$ cat config.mk
export PLATFORM = asap7
export DESIGN_NAME = simon_ctrl
export DESIGN_NICKNAME = d
export VERILOG_FILES = /design/src/rtl/simon_ctrl.sv
export SDC_FILE = /design/constraint.sdc
export NUM_CORES = 1
export LEC_CHECK = 0
export ABC_AREA = 1
export BUFFER_PORTS_ARGS = -buffer_cell BUFx4_ASAP7_75t_R
export CAP_MARGIN = 20
export CORE_MARGIN = 1.5
export CORE_UTILIZATION = 50
export CORNER = BC
export DETAILED_ROUTE_END_ITERATION = 6
export PLACE_DENSITY = 0.74
export SETUP_SLACK_MARGIN = 15.0
export SYNTH_ARGS = -nofsm -noshare
export SYNTH_HDL_FRONTEND = slang
export SYNTH_SLANG_ARGS = --single-unit
$ cat constraint.sdc
# times in ps, capacitances in fF
create_clock -name clk -period 380 [get_ports clk]
set_clock_uncertainty 20 [all_clocks]
set_input_delay 38 -clock clk [delete_from_list [all_inputs] [get_ports clk]]
set_output_delay 38 -clock clk [all_outputs]
set_load 0.5 [all_outputs]
$ cat src/rtl/simon_ctrl.sv
// simon_ctrl -- Simon32/64 round sequencer.
//
// Accepts one 32-bit block per start request, steps the external simon_key
// subkey generator through its schedule (forward for encrypt; 28 forward
// pre-advance steps then reverse for decrypt), applies the Simon round
// function using the subkey returned, and presents the result with a
// one-cycle done pulse.
//
// Ports:
//   clk       clock
//   rst       synchronous active-high reset
//   start     request, sampled only while idle
//   mode      0 = encrypt, 1 = decrypt (latched with start)
//   data_in   block {x, y} (latched with start)
//   subkey    current subkey from simon_key
//   ks_load   simon_key reload (high whenever the key must not advance)
//   ks_dir    simon_key direction (1 = reverse)
//   ks_round  simon_key round counter
//   busy      high while an operation is in flight (PREP/ROUND/DONE)
//   done      one-cycle pulse, data_out valid
//   data_out  result {x, y}, held until the next done
module simon_ctrl #(
  parameter int ROUNDS = 32,
  parameter int PREP   = 28
) (
  input  logic        clk,
  input  logic        rst,
  input  logic        start,
  input  logic        mode,
  input  logic [31:0] data_in,
  input  logic [15:0] subkey,
  output logic        ks_load,
  output logic        ks_dir,
  output logic [5:0]  ks_round,
  output logic        busy,
  output logic        done,
  output logic [31:0] data_out
);

  localparam logic [1:0] S_IDLE  = 2'd0;
  localparam logic [1:0] S_PREP  = 2'd1;
  localparam logic [1:0] S_ROUND = 2'd2;
  localparam logic [1:0] S_DONE  = 2'd3;

  localparam logic [5:0] PREP_LAST  = 6'(PREP - 1);
  localparam logic [5:0] ROUND_LAST = 6'(ROUNDS - 1);

  logic [1:0]  state;
  logic [5:0]  ctr;
  logic        mode_q;
  logic [15:0] x;
  logic [15:0] y;
  logic [15:0] x_next;
  logic [15:0] y_next;
  logic        last_round;

  // Simon round function: (rol1 v & rol8 v) ^ rol2 v
  function automatic logic [15:0] f_round(input logic [15:0] v);
    return ({v[14:0], v[15]} & {v[7:0], v[15:8]}) ^ {v[13:0], v[15:14]};
  endfunction

  // One Feistel step in either direction; subkey is K_ctr in both cases
  always_comb begin
    x_next = x;
    y_next = y;
    if (mode_q) begin
      y_next = x ^ f_round(y) ^ subkey;
      x_next = y;
    end else begin
      x_next = y ^ f_round(x) ^ subkey;
      y_next = x;
    end
  end

  // Encrypt counts up to ROUNDS-1, decrypt counts down to 0
  assign last_round = mode_q ? (ctr == 6'd0) : (ctr == ROUND_LAST);

  // Control state: sequencing, counter, latched mode, result register
  always_ff @(posedge clk) begin
    if (rst) begin
      state    <= S_IDLE;
      ctr      <= 6'd0;
      mode_q   <= 1'b0;
      data_out <= 32'd0;
    end else begin
      case (state)
        S_IDLE: begin
          if (start) begin
            mode_q <= mode;
            ctr    <= 6'd0;
            state  <= mode ? S_PREP : S_ROUND;
          end
        end
        S_PREP: begin
          if (ctr == PREP_LAST) begin
            ctr   <= ROUND_LAST;
            state <= S_ROUND;
          end else begin
            ctr <= ctr + 6'd1;
          end
        end
        S_ROUND: begin
          if (last_round) begin
            data_out <= {x_next, y_next};
            state    <= S_DONE;
          end else if (mode_q) begin
            ctr <= ctr - 6'd1;
          end else begin
            ctr <= ctr + 6'd1;
          end
        end
        default: begin
          ctr   <= 6'd0;
          state <= S_IDLE;
        end
      endcase
    end
  end

  // Working half-words: loaded on an accepted start, advanced each round
  always_ff @(posedge clk) begin
    if (state == S_IDLE && start) begin
      x <= data_in[31:16];
      y <= data_in[15:0];
    end else if (state == S_ROUND) begin
      x <= x_next;
      y <= y_next;
    end
  end

  // Key generator holds master key whenever it is not being stepped, so it
  // reloads on the start edge and after each done.
  assign ks_load  = (state == S_IDLE) || (state == S_DONE);
  assign ks_dir   = (state == S_ROUND) && mode_q;
  assign ks_round = (state == S_PREP || state == S_ROUND) ? ctr : 6'd0;
  assign busy     = (state != S_IDLE);
  assign done     = (state == S_DONE);

endmodule

=== Yosys cells after proc, flatten, opt, wreduce, memory -nomap -nowiden ===
Index checks and enable logic that the tools add are counted.
W data, S select, Z words.

* Word-level logic and storage cells: 55
* Bits of input ports: 52
* Register bits after elaboration: 73
* RAM bits: 0
* Bits in latches: 0
* Memories: 0
* Output and inout bits: 42
* ROM bits: 0

* Multipliers: 0
* Mux-type cells: 18
* Bitwise logic cells: 8
* $lt $le $gt $ge: 0
* Add/subtract/negate cells: 2
* Div/mod/pow operators: 0
* Reduce and logical (&&, ||, !) cells: 12
* Shifts and indexed selects: 0
* Equal/unequal tests: 9

{| class="wikitable"
|+ Operators by type and width
! cell !! count
|-
| $mux W16 || 6
|-
| $xor A16 B16 Y16 || 6
|-
| $and A16 B16 Y16 || 2
|-
| $mux W6 || 5
|-
| $pmux W6 S3 || 1
|-
| $eq A6 B5 Y1 const B || 2
|-
| $mux W2 || 4
|-
| $ne A2 B2 Y1 const B || 4
|-
| $add A6 B1 Y6 const B || 1
|-
| $logic_not A6 Y1 || 1
|-
| $pmux W2 S3 || 1
|-
| $reduce_and A2 Y1 || 3
|-
| $sub A6 B1 Y6 const B || 1
|-
| $eq A2 B2 Y1 const B || 2
|-
| $reduce_bool A2 Y1 || 2
|-
| $reduce_and A3 Y1 || 1
|-
| $eq A2 B1 Y1 const B || 1
|-
| $logic_and A1 B1 Y1 || 2
|-
| $logic_not A2 Y1 || 1
|-
| $logic_or A1 B1 Y1 || 2
|-
| $mux W1 || 1
|}

=== Longest topological paths before layout ===
Gate-level depths: netlist of run 1.

* Depth in word-level cells: 7
* Mapped depth: 10

=== Worst setup path after synthesis of run 1 ===
No wires, ideal clock.

* Path kind: register -> register
* From: register ctr[0]
* To: register data_out[10]
* Setup time: 11.6 ps
* Cell stages (with the launch flop): 10
* Slack: 162.1 ps
* Arrival: 186.2 ps
* Data required time: 348.4 ps
* Path buffers: 2
* Clock period less this slack: 217.9 ps
* Cell sequence: DFFHQNx1 NOR2x2 NAND2x2 NOR2x2 NAND2x2 AOI21x1 BUFx6f BUFx6f NAND2x1 AOI21x1

* Cells in the longest elaborated chain, start to end: 3

{| class="wikitable"
|+ Ends and longest elaborated chain
! element !! RTL line !! source
|-
| start, declared || 49 || <nowiki>logic [5:0] ctr;</nowiki>
|-
| start signal, assigned || 99 || <nowiki>ctr <= ctr + 6'd1;</nowiki>
|-
| start signal, assigned || 107 || <nowiki>ctr <= ctr - 6'd1;</nowiki>
|-
| start signal, assigned || 109 || <nowiki>ctr <= ctr + 6'd1;</nowiki>
|-
| $eq A6 B5 Y1 / $logic_not A6 Y1 (equally long branches) || 76 || <nowiki>assign last_round = mode_q ? (ctr == 6'd0) : (ctr == ROUND_LAST);</nowiki>
|-
| $mux W1 * || 76 ||
|-
| $reduce_and A2 Y1 (no line) * || - ||
|-
| end signal, assigned || 104 || <nowiki>data_out <= {x_next, y_next};</nowiki>
|-
| end, declared || 37 || <nowiki>output logic [31:0] data_out</nowiki>
|}

Every way passes the cells marked *; elsewhere a longest branch is shown, timed or not.
A chain may end at the register's enable or synchronous reset.

=== Final worst setup path of run 1 ===
* From: register state[1]
* To: output port ks_dir

* Cells in the longest elaborated chain, start to end: 2

{| class="wikitable"
|+ Ends and longest elaborated chain
! element !! RTL line !! source
|-
| start, declared || 48 || <nowiki>logic [1:0] state;</nowiki>
|-
| start signal, assigned || 91 || <nowiki>state <= mode ? S_PREP : S_ROUND;</nowiki>
|-
| $eq A2 B2 Y1 || 134 || <nowiki>assign ks_dir = (state == S_ROUND) && mode_q;</nowiki>
|-
| $logic_and A1 B1 Y1 || 134 ||
|-
| end, declared || 33 || <nowiki>output logic ks_dir,</nowiki>
|}

Every way passes these cells.

==> results of run 1 <==
## metrics by stage
step	total power, mW	utilization [%]
2_1_floorplan	1.23	-
5_1_grt	1.63	62.9
4_1_cts	1.58	62.6
6_report	1.58	62.9
3_3_place_gp	1.34	58.9
3_5_place_dp	1.34	58.9
## metal layers
layer	wire (um)	share of wire [%]
M7	0	0
M6	0	0
M5	70	4.2
M4	111	6.7
M3	823	49
M2	662	40
## cell usage after synthesis
master and count:
NOR3x1 2, NAND3x1 1, NAND2x1 47, DFFHQNx1 73, AOI22x1 19, AO22x1 13
NOR2x1 70, BUFx3 4, INVx2 2, OAI21x1 54, INVx1 81, BUFx4f 1
OR2x2 16, OA21x2 4, XOR2x2 51, AND4x1 1, AO21x1 43, NOR2x2 3
AOI21x1 57, OA211x2 1, BUFx2 21, AOI221x1 1, BUFx6f 4, NAND2x2 2
OR3x1 2, AOI211x1 1, XNOR2x2 15, AND2x2 21
## final cells by class
class                   count  area [um2]  area share, %
multi-input cells         424        47.6           52.2
flip-flops and latches     73        21.3           23.3
repair buffers            153        14.0           15.4
inverters                  83        3.66           4.01
well taps                  88        2.57           2.81
clock buffers              14        1.85           2.03
clock inverters             2       0.175          0.192
## cells by family (layout without fill, tap and decap cells)
logic type,count (synthesis),after routing,synth area share [%]
compound gates,193,193,29.4
flops,73,73,28.3
buf+inv,113,252,8.30
xor+xnor,66,66,14.1
simple gates,165,165,19.9
## power groups by stage
| stage | logic (mW) | clock network (mW) | registers (mW) |
|---|---|---|---|
| floorplan | 0.746 | 0 | 0.480 |
| global placement | 0.837 | 0 | 0.500 |
| detailed placement | 0.841 | 0 | 0.501 |
| CTS | 0.855 | 0.236 | 0.489 |
| global route | 0.889 | 0.244 | 0.494 |
| finish | 0.856 | 0.235 | 0.489 |
## flip-flops by register name, indices dropped and copies added (netlist names)
register,cells
data_out,32
x,16
y,16
ctr,6
state,2
mode_q,1
## worst paths after layout
check	from	end	slack [ps]
worst max-delay path	state[1]	ks_dir	90
worst min-delay path	data_in[0]	y[0]	3
worst max register to register	state[1]	ctr[1]	109
worst min register to register	data_out[6]	data_out[6]	26
## critical path: stages (launching register included)
cell      delay (ps)
DFFHQNx1          55
INVx1             17
NAND2x1           40
NOR2x1            41
BUFx4             31
## timing repair
item | 4_1_cts | 5_1_grt
hold endpoints to repair | 45 | 6
hold buffers | 46 | 6
setup buffers | 0 | 0
==> flow_metrics.tcl, run 1 <==
set metrics [dict create \
    reg2reg_depth 6 \
    grt_max_degree 53 \
    drive_above_1_share_pct 37.9 \
    m4_usage_pct 2.05 \
    netlist.area_leader.share_pct 28.3 \
    setup_viol 0 \
    tns_ps 0 \
    post_cts_resized 0 \
    placed_area_um2 85.4 \
    p_clk_share_pct 14.9 \
    place_congestion 0.562 \
    p_int_mw 0.956 \
    die-height_um 15.3 \
    swShare_pct 39.5 \
    tritoncts "built" \
    start_kind "flop" \
    leakage_nw 59.2 \
    synth_area_leaders "DFFHQNx1, XOR2x2, AOI21x1" \
    use_m3_pct 18.3 \
    fillers 791 \
    start_util_pct 51.8 \
    synth_area_um2 75.2 \
    status "completed" \
    htreeDepth 3 \
    die_x_um 15.3 \
    dr_total_vias 5556 \
    timing.hold.ws_ps 2.94 \
    ys_seq_area_share_pct 28.3 \
    power_frac_comb_pct 54.2 \
    power_density_mw_per_mm2 17300 \
    insertion_delay_ps 48 \
    post-dp-hpwl_um 1280 \
    dr.pass1.iters 3 \
    clock_path_buffers 2 \
    wl_um 1670 \
    cts_root_buffer "BUFx4" \
    grt.busiest_layer "M2" \
    avgSynthCellArea_um2 0.123 \
    criticalPathCategory "flop to output pin" \
    syn_nets 662 \
    diodes 0 \
    top_level_ports 94 \
    dp.cells 769 \
    worst_pin_slew_ps 201 \
    dp_slack_ps 111 \
    seqPwrFrac_pct 31.0 \
    port_buffers 93 \
    setup_ws_ps 89.9 \
    slew-limit-headroom_pct 37.3 \
    clock_sinks 73 \
    yosysUniqueCellTypes 28 \
    yosysTopAreaCell "DFFHQNx1" \
    required_ps 322 \
    final_cell_mix "BUFx4, INVx1, DFFHQNx1, NOR2x1, AOI21x1" \
    fp-row-count 44 \
    crit_path_end_kind "output pin" \
    syn_to_final_growth_pct 21.4 \
    fp.dieArea_um2 233 \
    core_area_um2 145 \
    worstHoldPathCells 3 \
    drcViolationCount 0 \
    fin_cells 837 \
    ys_ff_latch 73 \
    fmax_mhz 3450 \
    post_drt_wl_per_cell_um 1.99 \
    ir_drop_mv 4.16 \
    design_area_um2 91.2 \
    cap_violations 0 \
    finalCritPeriodShare_pct 76.4 \
    grt.total_usage_pct 8.76 \
    drtAntennaViolNets 0 \
    slew_violations 0 \
    hold_violations 0 \
    arrival_ps 232 \
    final_common_cell "BUFx4" \
    drt-initial-drc-count 63 \
    cts_made_buffers 9 \
    crit_fanout 9 \
    hold_path_class "input pin to flop" \
    via_per_inst 6.64 \
    overflow 0 \
    rsz0062_at_grt "no" \
    grt_pass1_vias 5293 \
    use_m2_pct 18.9 \
    yosysWarnings 1 \
    p_sw_mw 0.624 \
    nNetsFinal 796 \
    path_clk_slew_ps 18 \
    fin_crit_ps 290 \
    grt_pass1_wl_um 2570 \
    synthCells 610 \
]
Power figures use the tool's default switching activity.
==> inputs of run 2 (changes only) <==
PLACE_DENSITY = 0.77   (was 0.74)
clock period = 255 ps   (was 380 ps; I/O delays follow)
==> run 2 against run 1 <==
Compared with the run above:
- core utilization up 2.8 points
- critical endpoint is now data_out[9]
- power up 54%
- design area up 4.4%
- sequential power up 48%
==> flow_metrics.tcl, run 2 (synthesis results as in run 1) <==
set metrics [dict create \
    insertion_delay_ps 48 \
    design_area_um2 95.2 \
    fp.dieArea_um2 233 \
    hold-path-endpoint "ctr[1]" \
    via_per_inst 6.60 \
    grt_max_degree 35 \
    hp-start "start" \
    worst_pin_slew_ps 91.0 \
    hold_path_class "input pin to flop" \
    wl_um 1730 \
    post-dp-hpwl_um 1310 \
    drive_above_1_share_pct 42.2 \
    fin_cells 882 \
    r2r-end "data_out[9]" \
    start_util_pct 51.8 \
    cap_violations 0 \
    leakage_nw 62.8 \
    grt_pass1_vias 5643 \
    grt.busiest_layer "M2" \
    largest-register "data_out" \
    cp_cell_sequence "NOR2x2, NAND2x2, NOR2x2, NAND2x2, AOI21x1, BUFx6f, NAND2x1, AOI21x1" \
    rsz0062_at_grt "no" \
    power_density_mw_per_mm2 25600 \
    cts_made_buffers 9 \
    nNetsFinal 841 \
    htreeDepth 3 \
    clock_sinks 73 \
    setup_viol 0 \
    timing.hold.ws_ps 5.81 \
    m4_usage_pct 2.92 \
    cts_root_buffer "BUFx4" \
    largest_reg_flops 32 \
    status "completed" \
    path_buf_inv 1 \
    reg.largest.list "data_out (32), x (16), y (16)" \
    finalCritPeriodShare_pct 93.1 \
    slowest_delay_ps 54 \
    drt-initial-drc-count 55 \
    dr_total_vias 5821 \
    p_int_mw 1.48 \
    port_buffers 93 \
    seqPwrFrac_pct 29.8 \
    place_congestion 0.567 \
    slew-limit-headroom_pct 71.6 \
    clock_path_buffers 2 \
    post_drt_wl_per_cell_um 1.96 \
    p_clk_share_pct 15.0 \
    fp-row-count 44 \
    overflow 0 \
    grt_pass1_wl_um 2710 \
    final_cell_mix "BUFx4, BUFx2, INVx1, DFFHQNx1, NOR2x1" \
    start_kind "flop" \
    rr_startpoint "ctr[1]" \
    die_x_um 15.3 \
    reg2reg_depth 8 \
    hold_violations 0 \
    final_common_cell "BUFx4" \
    worstHoldPathCells 4 \
    cp_slowest_cell "DFFHQNx1" \
    arrival_ps 263 \
    fmax_mhz 4210 \
    top_level_ports 94 \
    power_frac_comb_pct 55.2 \
    p_sw_mw 0.954 \
    crit_path_end_kind "flop" \
    drcViolationCount 0 \
    use_m3_pct 19.1 \
    tns_ps 0 \
    path_clk_slew_ps 18 \
    required_ps 281 \
    drtAntennaViolNets 0 \
    criticalPathCategory "flop to flop" \
    dp.cells 775 \
    worst_path_dominant_cell_family "simple AND/OR/NAND/NOR gates" \
    placed_area_um2 86.1 \
    tritoncts "built" \
    diodes 0 \
    swShare_pct 39.2 \
    core_area_um2 145 \
    fin_crit_ps 237 \
    slew_violations 0 \
    reg2reg_slack_ps 18 \
    grt.total_usage_pct 9.19 \
    use_m2_pct 19.3 \
    ir_drop_mv 6.68 \
    die-height_um 15.3 \
    syn_to_final_growth_pct 26.7 \
    dr.pass1.iters 3 \
    crit_fanout 25 \
]
run 2: cell types whose count changed in the layout (fill, tap and decap cells not counted), moves of 2 or more:
cell / before / now
BUFx2: 52 / 88
BUFx3: 7 / 13
BUFx4f: 2 / 0
BUFx6f: 1 / 5
DFFHQNx1: 73 / 71
DFFHQNx2: 0 / 2
NAND2x1: 47 / 45
NAND2x2: 2 / 4
run 2: metrics by stage:
step	power, mW	worst slack, ps	util [%]
2_1_floorplan	1.83	37.1	-
3_5_place_dp	2.01	23.5	59.4
3_3_place_gp	1.99	27.2	59.4
4_1_cts	2.42	22.4	65.4
6_report	2.43	17.7	65.7
5_1_grt	2.50	15.4	65.7
run 2: worst max path at each step:
stage	from	to	slack, ps	depth (start not counted)
after floorplan	ctr[0]	data_out[10]	37	9
after global placement	ctr[2]	data_out[9]	27	7
after detailed placement	ctr[0]	data_out[9]	23	8
after CTS	state[1]	ks_round[0]	22	5
after global routing	ctr[0]	data_out[9]	15	8
final	ctr[1]	data_out[9]	18	8
run 2: final cells by class:
| class | count | area [um2] |
|---|---|---|
| clock inverters | 2 | 0.175 |
| well taps | 88 | 2.57 |
| clock buffers | 14 | 1.92 |
| multi-input cells | 424 | 47.9 |
| inverters | 83 | 3.67 |
| flip-flops and latches | 73 | 21.3 |
| fillers | 729 | 49.8 |
| repair buffers | 198 | 17.7 |
run 2: layer usage:
layer / part of all wire [%] / wire (um) / up-vias
M1: - / - / 2314
M2: 36 / 626 / 3113
M3: 50 / 866 / 314
M4: 8.8 / 152 / 80
M5: 4.8 / 83 / 0
M6: 0 / 0 / 0
M7: 0 / 0 / -
run 2: worst register-to-register path, delay by kind of cell (launching register included):
| family | cells | stage delay [ps] |
|---|---|---|
| flops | 1 | 54 |
| buf+inv | 1 | 20 |
| compound gates | 2 | 25 |
| simple gates | 5 | 116 |
run 2: timing repair:
item / in CTS / in global routing
setup endpoints to repair: 8 / 2
pin swaps: 1 / 1
setup buffers: 3 / 1
hold buffers: 84 / 3
endpoints found under the hold margin: 53 / 3
resized for setup: 5 / 2
cloned: 0 / 0
run 2: power by group through the flow:
stage                     Clock [mW]  Combinational (mW)  Sequential, mW
after floorplan                    0                1.11           0.715
after global placement             0                1.25           0.740
after detailed placement           0                1.26           0.741
after CTS                      0.365                1.34           0.723
after global routing           0.379                1.39           0.730
final                          0.365                1.34           0.725
==> inputs of run 3 (changes only) <==
--- a/config.mk
+++ b/config.mk
@@ -14,3 +14,3 @@
 export DETAILED_ROUTE_END_ITERATION = 6
-export PLACE_DENSITY = 0.77
+export PLACE_DENSITY = 0.76
 export SETUP_SLACK_MARGIN = 15.0
==> constraint.sdc (replaced) <==
# times in ps, capacitances in fF
create_clock -name clk -period 255 [get_ports clk]
set_clock_uncertainty 20 [all_clocks]
set_input_delay 51 -clock clk [delete_from_list [all_inputs] [get_ports clk]]
set_output_delay 51 -clock clk [all_outputs]
set_load 0.5 [all_outputs]
==> run 3 against run 2 <==
Compared with the run above:
- power down 1.8%
- critical path depth down 3
- sequential share of layout area up 1.1 points
- clock power up 3%
- global-route usage down 0.25 points
- critical endpoint is now ks_round[2]
==> flow_metrics.tcl, run 3 (synthesis results as in run 1) <==
set metrics [dict create \
    drtAntennaViolNets 0 \
    grt_pass1_wl_um 2630 \
    drive_above_1_share_pct 37.0 \
    power.total_mw 2.39 \
    criticalPathCategory "flop to output pin" \
    wl_um 1670 \
    fmax_mhz 4160 \
    setup_viol 0 \
    via_per_inst 6.71 \
    start_util_pct 51.8 \
    drt-initial-drc-count 93 \
    finalCritPeriodShare_pct 94.3 \
    leakage_nw 60.3 \
    route.m4.wl_um 136 \
    grt_max_degree 35 \
    clock_sinks 73 \
    power_density_mw_per_mm2 26300 \
    die-height_um 15.3 \
    syn_to_final_growth_pct 20.8 \
    largest_reg_flops 32 \
    required_ps 184 \
    timing.hold.ws_ps 2.07 \
    dp.cells 775 \
    ir_drop_mv 7.52 \
    tritoncts "built" \
    insertion_delay_ps 48 \
    overflow 0 \
    cts_root_buffer "BUFx4" \
    post_drt_wl_per_cell_um 2.05 \
    dr.pass1.iters 4 \
    htreeDepth 3 \
    setup_ws_ps 14.5 \
    final_common_cell "BUFx4" \
    cap_violations 0 \
    fin_crit_ps 240 \
    port_buffers 93 \
    design_area_um2 90.8 \
    top_level_ports 94 \
    place_congestion 0.556 \
    fp-row-count 44 \
    nNetsFinal 777 \
    fin_cells 818 \
    cts_made_buffers 9 \
    rsz0062_at_grt "yes" \
    path_clk_slew_ps 19 \
    crit_path_end_kind "output pin" \
    clock_path_buffers 2 \
    post-dp-hpwl_um 1300 \
    arrival_ps 169 \
    hold_path_class "input pin to flop" \
    fillers 797 \
    final_cell_mix "BUFx4, INVx1, DFFHQNx1, NOR2x1, AOI21x1" \
    status "completed" \
    grt_pass1_vias 5275 \
    grt.total_usage_pct 8.94 \
    placed_area_um2 86.1 \
    reg2reg_slack_ps 27 \
    crit_fanout 8 \
    drt-m2-wl_um 619 \
    hold_violations 0 \
    core_area_um2 145 \
    final_util_pct 62.6 \
    largest-register "data_out" \
    slew_violations 0 \
    dp_slack_ps 25.8 \
    tns_ps 0 \
    diodes 0 \
    slew-limit-headroom_pct 71.8 \
    die_x_um 15.3 \
    reg.largest.list "data_out (32), x (16), y (16)" \
    dr_total_vias 5490 \
    drcViolationCount 0 \
    fp.dieArea_um2 233 \
    worst_pin_slew_ps 90.3 \
    start_kind "flop" \
    wl_m3_um 836 \
]
[run 3: path summary, 6_finish.rpt]
path	start	to	depth (start not counted)
worst max-delay path	state[1]	ks_round[2]	5
worst min-delay path	data_in[26]	x[10]	3
worst max register to register	ctr[3]	data_out[7]	7
worst min register to register	data_out[8]	data_out[8]	2
[run 3: layout make-up]
class	count	area, um2	area share, %
flip-flops and latches	73	21.3	23.4
multi-input cells	424	47.9	52.8
clock inverters	4	0.350	0.385
clock buffers	12	1.82	2.01
repair buffers	134	13.2	14.5
inverters	83	3.67	4.05
well taps	88	2.57	2.83
[run 3: repair_timing]
action | CTS | global route
hold buffers | 18 | 0
resized for setup | 13 | 1
pin swaps | 2 | 2
setup endpoints to repair | 8 | 9
hold endpoints to repair | 18 | 0
setup buffers | 6 | 3
[run 3: report_power, final]
group / total, mW / switching, mW / internal, mW
logic: 1.29 / 0.643 / 0.651
clock network: 0.375 / 0.175 / 0.199
registers: 0.722 / 0.129 / 0.593
total: 2.39 / 0.947 / 1.44
[run 3: critical path: stages (launching register included)]
cell	delay (ps)
DFFHQNx1	43
BUFx3	19
NAND2x2	10
AND2x4	21
NOR2x1	10
BUFx4f	15
[run 3: routing by layer]
metal  track usage, %  share of wire, %  up-vias
M1                  -                 -     2186
M2               19.4                37     2938
M3               18.3                50      293
M4               2.24               8.1       73
M5               3.33               4.8        0
M6                  0                 0        0
M7                  0                 0        -
